## config.mk

```make
export PLATFORM = asap7
export DESIGN_NAME = addsub_seq_chunked
export DESIGN_NICKNAME = d
export VERILOG_FILES = /design/src/rtl/addsub_seq_chunked.sv
export SDC_FILE = /design/constraint.sdc
export NUM_CORES = 1
export LEC_CHECK = 0
export BUFFER_PORTS_ARGS = -buffer_cell BUFx4_ASAP7_75t_R
export CAP_MARGIN = 40
export CORE_MARGIN = 2.5
export CORE_UTILIZATION = 35
export CORNER = BC
export DETAILED_ROUTE_END_ITERATION = 12
export GPL_ROUTABILITY_DRIVEN = 1
export HOLD_SLACK_MARGIN = 15.0
export SLEW_MARGIN = 20
export SYNTH_ARGS = -nofsm -noshare
export SYNTH_HDL_FRONTEND = slang
export SYNTH_SLANG_ARGS = --single-unit
```

## constraint.sdc

```tcl
# times in ps, capacitances in fF
create_clock -name clk -period 375 [get_ports clk]
set_clock_uncertainty 20 [all_clocks]
set_input_delay 18.75 -clock clk [delete_from_list [all_inputs] [get_ports clk]]
set_output_delay 18.75 -clock clk [all_outputs]
set_load 2 [all_outputs]
```

## src/rtl/addsub_seq_chunked.sv

```systemverilog
// Multi-cycle adder/subtractor: adds CHUNK bits per clock, LSB chunk first,
// rippling the carry between chunks, with valid/ready request and result sides.
module addsub_seq_chunked #(
    parameter int WIDTH = 16,
    parameter int CHUNK = 4
) (
    input  logic             clk,
    input  logic             rst_n,
    input  logic             start_valid,
    output logic             start_ready,
    input  logic [WIDTH-1:0] a,
    input  logic [WIDTH-1:0] b,
    input  logic             sub,
    input  logic             carry_in,
    output logic             result_valid,
    input  logic             result_ready,
    output logic [WIDTH-1:0] sum,
    output logic             carry_out,
    output logic             overflow,
    output logic             zero,
    output logic             negative
);

    localparam int NCHUNK = WIDTH / CHUNK;
    localparam int CW     = (NCHUNK > 1) ? $clog2(NCHUNK) : 1;
    localparam logic [CW-1:0] LAST = CW'(NCHUNK - 1);

    typedef enum logic [1:0] {
        IDLE,
        BUSY,
        DONE
    } state_t;

    state_t           state;
    state_t           state_next;
    logic [CW-1:0]    counter;
    logic [WIDTH-1:0] a_sh;
    logic [WIDTH-1:0] b_sh;
    logic [WIDTH-1:0] s_sh;
    logic [WIDTH-1:0] s_next;
    logic [WIDTH-1:0] chunk_ext;
    logic             carry;
    logic [CHUNK:0]   chunk_full;
    logic             msb_carry_in;
    logic             accept;
    logic             last_chunk;

    // Operands shift right one chunk per cycle, so the active chunk is always
    // at the bottom; partial sum bits enter from the top of s_sh.
    always_comb begin
        chunk_full   = {1'b0, a_sh[CHUNK-1:0]} + {1'b0, b_sh[CHUNK-1:0]}
                     + {{CHUNK{1'b0}}, carry};
        chunk_ext    = WIDTH'(chunk_full[CHUNK-1:0]);
        s_next       = (s_sh >> CHUNK) | (chunk_ext << (WIDTH - CHUNK));
        msb_carry_in = chunk_full[CHUNK-1] ^ a_sh[CHUNK-1] ^ b_sh[CHUNK-1];
    end

    always_ff @(posedge clk or negedge rst_n) begin
        if (!rst_n) begin
            state <= IDLE;
        end else begin
            state <= state_next;
        end
    end

    always_comb begin
        state_next   = state;
        start_ready  = 1'b0;
        result_valid = 1'b0;
        case (state)
            IDLE: begin
                start_ready = 1'b1;
                if (start_valid) begin
                    state_next = BUSY;
                end
            end
            BUSY: begin
                if (counter == LAST) begin
                    state_next = DONE;
                end
            end
            DONE: begin
                result_valid = 1'b1;
                if (result_ready) begin
                    state_next = IDLE;
                end
            end
            default: begin
                state_next = IDLE;
            end
        endcase
    end

    assign accept     = start_valid && start_ready;
    assign last_chunk = (state == BUSY) && (counter == LAST);

    // Subtraction is A + ~B + ~borrow; visible outputs change only when the
    // final chunk completes, so partial results never leak out.
    always_ff @(posedge clk or negedge rst_n) begin
        if (!rst_n) begin
            counter   <= '0;
            a_sh      <= '0;
            b_sh      <= '0;
            s_sh      <= '0;
            carry     <= 1'b0;
            sum       <= '0;
            carry_out <= 1'b0;
            overflow  <= 1'b0;
            zero      <= 1'b0;
            negative  <= 1'b0;
        end else if (accept) begin
            a_sh    <= a;
            b_sh    <= sub ? ~b : b;
            carry   <= sub ? ~carry_in : carry_in;
            counter <= '0;
        end else if (state == BUSY) begin
            a_sh    <= a_sh >> CHUNK;
            b_sh    <= b_sh >> CHUNK;
            s_sh    <= s_next;
            carry   <= chunk_full[CHUNK];
            counter <= counter + 1'b1;
            if (last_chunk) begin
                sum       <= s_next;
                carry_out <= chunk_full[CHUNK];
                overflow  <= msb_carry_in ^ chunk_full[CHUNK];
                zero      <= (s_next == '0);
                negative  <= s_next[WIDTH-1];
            end
        end
    end

endmodule

```

======== Word level (Yosys, flattened, before mapping) ========
Index checks and enable logic that the tools add are counted.
word-level totals
  word-level logic and storage cells ...... 51
  input bits .............................. 38
  register bits after elaboration ......... 73
  output and inout port bits .............. 22
cells by class
  bitwise operators ....................... 7
  eq/ne operators ......................... 6
  mux-type cells .......................... 16
  reduce and logical (&&, ||, !) cells .... 8
  add/subtract/negate cells ............... 3
operators by type and width
  cell                                                              number
  16-bit two-way mux                                                5
  16-bit logical NOT                                                1
  16-bit NOT                                                        1
  12-bit by 16-bit OR with 16-bit output                            1
  2-bit two-way mux                                                 5
  2-bit inequality test (second input constant)                     3
  2-bit one-hot mux with 3 select lines                             1
  3-bit AND reduction                                               2
  4-bit by 4-bit adder with 5-bit output                            1
  5-bit by 1-bit adder with 5-bit output                            1
  1-bit two-way mux                                                 5
  2-bit == test (second input constant)                             2
  1-bit bitwise XOR                                                 3
  2-bit by 1-bit adder with 2-bit output (second input constant)    1
  2-bit by 1-bit == test with 1-bit output (second input constant)  1
  1-bit logical AND                                                 2
  2-bit logical NOT                                                 1
  1-bit NOT                                                         2
  2-bit AND reduction                                               1
  2-bit nonzero test                                                1

======== Longest topological paths before layout ========
  depth after elaboration ................. 5
  gate-level depth with buffers ........... 9
  depth with buffers taken out ............ 9

======== Least setup slack after synthesis ========
Ideal clock, no wire load.
  path kind ............................... flip-flop to flip-flop
  start point ............................. register b_sh[0]
  end point ............................... register zero
  library setup time ...................... 14.6 ps
  required time ........................... 340.4 ps
  setup slack ............................. 101.0 ps
  period minus slack after synthesis ...... 274.0 ps
  data arrival time ....................... 239.4 ps
  stages on the path, launching flop included .. 10
  buffers on the path ..................... 0
  path through ............................ DFFASRHQNx1 > INVx1 > FAx1 > MAJx2 > MAJx2 > INVx1 > FAx1 > AND4x1 > AND4x1 > AO21x2
on the way
  cells in the longest elaborated chain, start to end .. 4
ends and longest elaborated chain
  element                                 RTL line  RTL
  start: declaration                      38        logic [WIDTH-1:0] b_sh;
  start signal: assignment                113       b_sh <= sub ? ~b : b;
  start signal: assignment                118       b_sh <= b_sh >> CHUNK;
  4-bit by 4-bit adder with 5-bit output  51        chunk_full = {1'b0, a_sh[CHUNK-1:0]} + {1'b0, b_sh[CHUNK-1:0]}
  5-bit by 1-bit adder with 5-bit output  52        + {{CHUNK{1'b0}}, carry};
  12-bit by 16-bit OR with 16-bit output  54        s_next = (s_sh >> CHUNK) | (chunk_ext << (WIDTH - CHUNK));
  16-bit logical NOT                      126       zero <= (s_next == '0);
  end signal: assignment                  126
  end: declaration                        20        output logic zero,
No other way between the ends.
A chain may end at the register's enable or synchronous reset.

======== Final worst setup path ========
  start point ............................. register state[1]
  end point ............................... register carry
on the way
  cells in the longest elaborated chain, start to end .. 4
  elaborated cells between the ends (all ways) .. 6
  those cells by class .................... eq/ne: 1; mux: 2; reduce/logical: 3
ends and longest elaborated chain
  element                                                         RTL line  RTL
  start: declaration                                              34        state_t state;
  start signal: assignment                                        62        state <= state_next;
  2-bit logical NOT                                               70        case (state)
  1-bit two-way mux                                               70
  1-bit logical AND                                               94        assign accept = start_valid && start_ready;
  1-bit two-way mux / 2-bit nonzero test (equally long branches)  -
  end signal: assignment                                          114       carry <= sub ? ~carry_in : carry_in;
  end signal: assignment                                          120       carry <= chunk_full[CHUNK];
  end: declaration                                                42        logic carry;
Parallel ways exist; a longest one is shown, timed or not.

==> reports/summary.md <==
Fill cells in the final layout number 715. The slowest stage of the critical path is the DFFASRHQNx1_ASAP7_75t_R cell. After synthesis the cells add up to 49.8 um2. Measured in cells, the most critical reg-to-reg path has a length of 5. The smallest clock period supported by the final layout is computed as 289 ps.

The tools report the M4 global-route usage as 2.32%. Detailed placement finished with a half-perimeter wire length of 723 um. The share of layout cells above drive strength 1 is 49.6%, and the final number of setup-violating endpoints is 0. Sequential cells were found to cover 51.8% of the synthesized design area. Die footprint: 286 um2. After clock tree synthesis, the clock-pin slew on the worst setup and hold paths is 17 ps.

Detailed routing inserted a total of 3765 vias. The clock network burns 13.0% of the power. CTS saw 68 sinks.

The tools report the instance area after placement as 59.4 um2. The launching instance or port of the critical path was state[1]. Number of top-level pins: 60. Summing the areas of all compound-gate instances in the mapped netlist gives 21.0% of the synthesized area. The tools report the number of instances resized during post-cts repair as 0. The tools report the endpoint of the worst-slack reg-to-reg timing path as carry. After floorplanning, the core was divided into 43 placement rows. In this run the register-to-register setup slack is 86 ps. The logs give 1.72 mm for the global-route wire length before repair and 135 for the initial detailed-routing violation count. The final wirelength is 1.08 mm. The worst setup path is captured at a flop. Traced cell by cell, the critical path runs through NAND2x1, BUFx3, AO221x1, OAI21x1, BUFx2. The run finished with clean final reports. Once layout is complete, the cells apart from fillers number 656.

The via count of the first global-routing pass is 3543, and the power density over the cells is 22500 mW/mm2. Including well taps, the total number of placed cells is 503. Worst setup path category: flop to flop. Once detail routing completed, the nets flagged for antenna violations numbered 0.

At the end of the flow, the number of nets in the layout was 607. The congestion estimate from routability-driven global placement came to 0.518. Power dissipated by switching net loads: 599 uW. The run gives 0 as the number of violations of the max-capacitance limit. TritonCTS built the clock tree.

Buffers inserted during clock tree synthesis total 9. The region available for standard cell placement spans 138 um2. The logs give 0 for the antenna diode count and 36.1% for the starting density of the core. The worst hold path begins at a[14]. The part of the total power dissipated in combinational logic was 52.5%.

Average size of a mapped cell: 0.161 um2. The overall power after layout came out at 1620 uW. The run gives 0.00700 V as the maximum ir drop on the vdd rail. Entering global routing, the biggest net connects 69 pins. For this run, design rule violations remaining after detail routing come to 0. The tools report the launching element type of the critical path as a flop.

The maximum fanout encountered on the critical timing path was 19. The logs give 1020 uW for the internal power consumption and 312 ps for the data arrival time at the worst-slack endpoint. The tools report the insertion delay to the later sink of the worst-skew pair as 46 ps.

The final critical path takes up 77.1% of the cycle. In the routed layout, each cell is associated on average with a via count of 5.74. Dividing the detail-routed wire length by the instance count gives 1.65 um. The die boundary height is 16.9 um, and the part of the total power dissipated in sequential elements is 34.5%. For this design the static power due to leakage is 0.0362 uW. The cell count after synthesis is 309, and the flip-flop and latch count after synthesis is 68. Setup repair after global routing left no endpoint under its margin.

The relative max-transition margin was 66.0%. The most heavily used metal layer in global routing was M2. The run gives 9.79% as the M2 track demand over resource.

The tools report the beginning of the worst register-to-register path as state[1]. For the pin with the worst max-slew slack, the measured transition is 109 ps. The count of TritonRoute iterations in the first routing pass came out at 4.

At the worst endpoint, the required time is 398 ps. The path class of the tightest hold or removal check is primary input to flop. The number of port buffers was 59. On the worst path, the slowest cell contributes a delay of 86 ps.

The critical path contains buffers and inverters numbering 2 combined. The main combinational cell family by area after synthesis is compound AO/OA/AOI/OAI gates. Family with the most delay on the worst path: flip-flops. The width of the die is 16.9 um, and the total global-route track usage is 4.61%. The number of warning messages in the yosys log came out at 1. The number of hold violations in the final report was 0; the xor/xnor share of the synthesized area was 6.77%. The logs give 71.8 um2 for the post-route cell area and 2 for the maximum buffer depth of the clock tree. In the final timing run, aggregate negative setup slack is 0 ps.

The adder-cell area share of the yosys netlist is 1.76%. The cell at the root of the clock tree was BUFx4_ASAP7_75t_R. Summed over all layers, the global routing overflow is 0. Relative to the synthesized area, the layout overhead comes to 44.3%.

The switching portion of total power was 37.0%; the H-tree depth reported by CTS was 3. Number of pins with negative max-slew slack in the final report: 0. The run gives 0 as the post-CTS setup-driven buffer insertion count.

The maximum clock frequency is 3.46 GHz, and the post-synthesis share of cell area spent on and, or, nand and nor gates is 10.7%. The critical path ends at carry. The run gives 33 as the number of library cell types mapped by synthesis. The logic depth of the worst setup path including buffers is 5, and the M3 capacity usage during global routing is 8.67%.
[power groups by stage]
stage	clock network [uW]	registers, uW	logic, uW
3_5_place_dp	0	567	741
6_report	211	558	849
5_1_grt	222	566	894
3_3_place_gp	0	565	736
2_1_floorplan	0	546	640
4_1_cts	213	559	835
[cell usage in the layout (no fill, tap or decap), drive strengths merged]
| master | count |
|---|---|
| BUF | 213 |
| DFFASRHQN | 68 |
| TIEHI | 68 |
| INV | 44 |
| AO21 | 24 |
| XNOR2 | 19 |
| OAI21 | 18 |
| NAND2 | 18 |
| AND3 | 18 |
| OA21 | 16 |
| AOI21 | 10 |
| AO32 | 10 |
| OA22 | 10 |
| AND2 | 7 |
| OR3 | 5 |
| NOR2 | 4 |
| AND4 | 4 |
| AO221 | 3 |
| FA | 3 |
| MAJ | 2 |
| XOR2 | 2 |
| OAI22 | 2 |
| OR4 | 1 |
| AND5 | 1 |
[how the worst min path moves through the flow]
stage / cells after the start / slack (ps) / to
after floorplan: 0 / -18 / a_sh[0]
after global placement: 1 / 18 / b_sh[9]
after detailed placement: 1 / 18 / b_sh[10]
after CTS: 4 / -13 / b_sh[5]
after global routing: 6 / 16 / a_sh[14]
final: 6 / 17 / a_sh[14]
[stage by stage]
stage	hold WS (ps)	setup slack, ps	utilization [%]
final	17.3	85.9	52.1
after global routing	16.1	75.8	52.1
after CTS	-12.7	86.5	50.0
after detailed placement	17.8	90.9	43.1
after global placement	17.6	96.2	43.1
after floorplan	-18.2	101	-
[tightest hold or removal path: cells and delay by family]
| family | cells | cell delay, ps |
|---|---|---|
| compound gates | 1 | 14 |
| buf+inv | 5 | 64 |
[repair_timing]
action / CTS / global route
hold buffers: 105 / 31
endpoints found under the setup margin: 0 / 0
endpoints found under the hold margin: 104 / 58
[layout make-up]
class	instances	area [um2]	area share, %
flip-flops and latches	68	25.8	35.9
multi-input cells	177	20.0	27.9
repair buffers	200	16.8	23.4
tie cells	68	2.97	4.14
well taps	86	2.51	3.49
inverters	42	1.88	2.62
clock buffers	13	1.63	2.27
clock inverters	2	0.190	0.264
[registers in the layout (all words and copies together), names as in the netlist]
| name | count |
|---|---|
| a_sh | 16 |
| state | 2 |
| carry | 1 |
| zero | 1 |
| counter | 2 |
| carry_out | 1 |
| b_sh | 16 |
| s_sh | 12 |
| sum | 16 |
| overflow | 1 |
[synth_stat cells, drive strengths merged]
master | number | area [um2]
TIEHI | 1 | 0.0437
OAI21 | 18 | 2.10
BUF | 21 | 2.04
AOI21 | 10 | 1.17
OR3 | 5 | 0.437
AND2 | 7 | 0.671
XOR2 | 2 | 0.321
NAND2 | 18 | 1.63
INV | 42 | 1.88
FA | 3 | 0.612
OR4 | 1 | 0.102
NOR2 | 4 | 0.350
OA22 | 10 | 1.46
OAI22 | 2 | 0.292
AND5 | 1 | 0.117
XNOR2 | 19 | 3.05
AO221 | 3 | 0.437
OA21 | 16 | 1.63
MAJ | 2 | 0.262
DFFASRHQN | 68 | 25.8
AND3 | 18 | 1.59
AO21 | 24 | 2.22
AO32 | 10 | 1.17
AND4 | 4 | 0.408
[routing by layer]
layer | share of wire (%) | wire length, um | vias to the layer above
M1 | - | - | 1474
M2 | 37 | 396 | 2091
M3 | 48 | 514 | 164
M4 | 11 | 119 | 36
M5 | 4.6 | 50 | 0
M6 | 0 | 0 | 0
M7 | 0 | 0 | -
[logic make-up after synthesis]
group / after synthesis
AO/OA/AOI/OAI: 93
flip-flops: 68
buffers and inverters: 63
AND/OR/NAND/NOR: 58
XOR/XNOR: 21
adder cells (fa/ha/maj): 5
other: 1
Power figures use the tool's default switching activity.
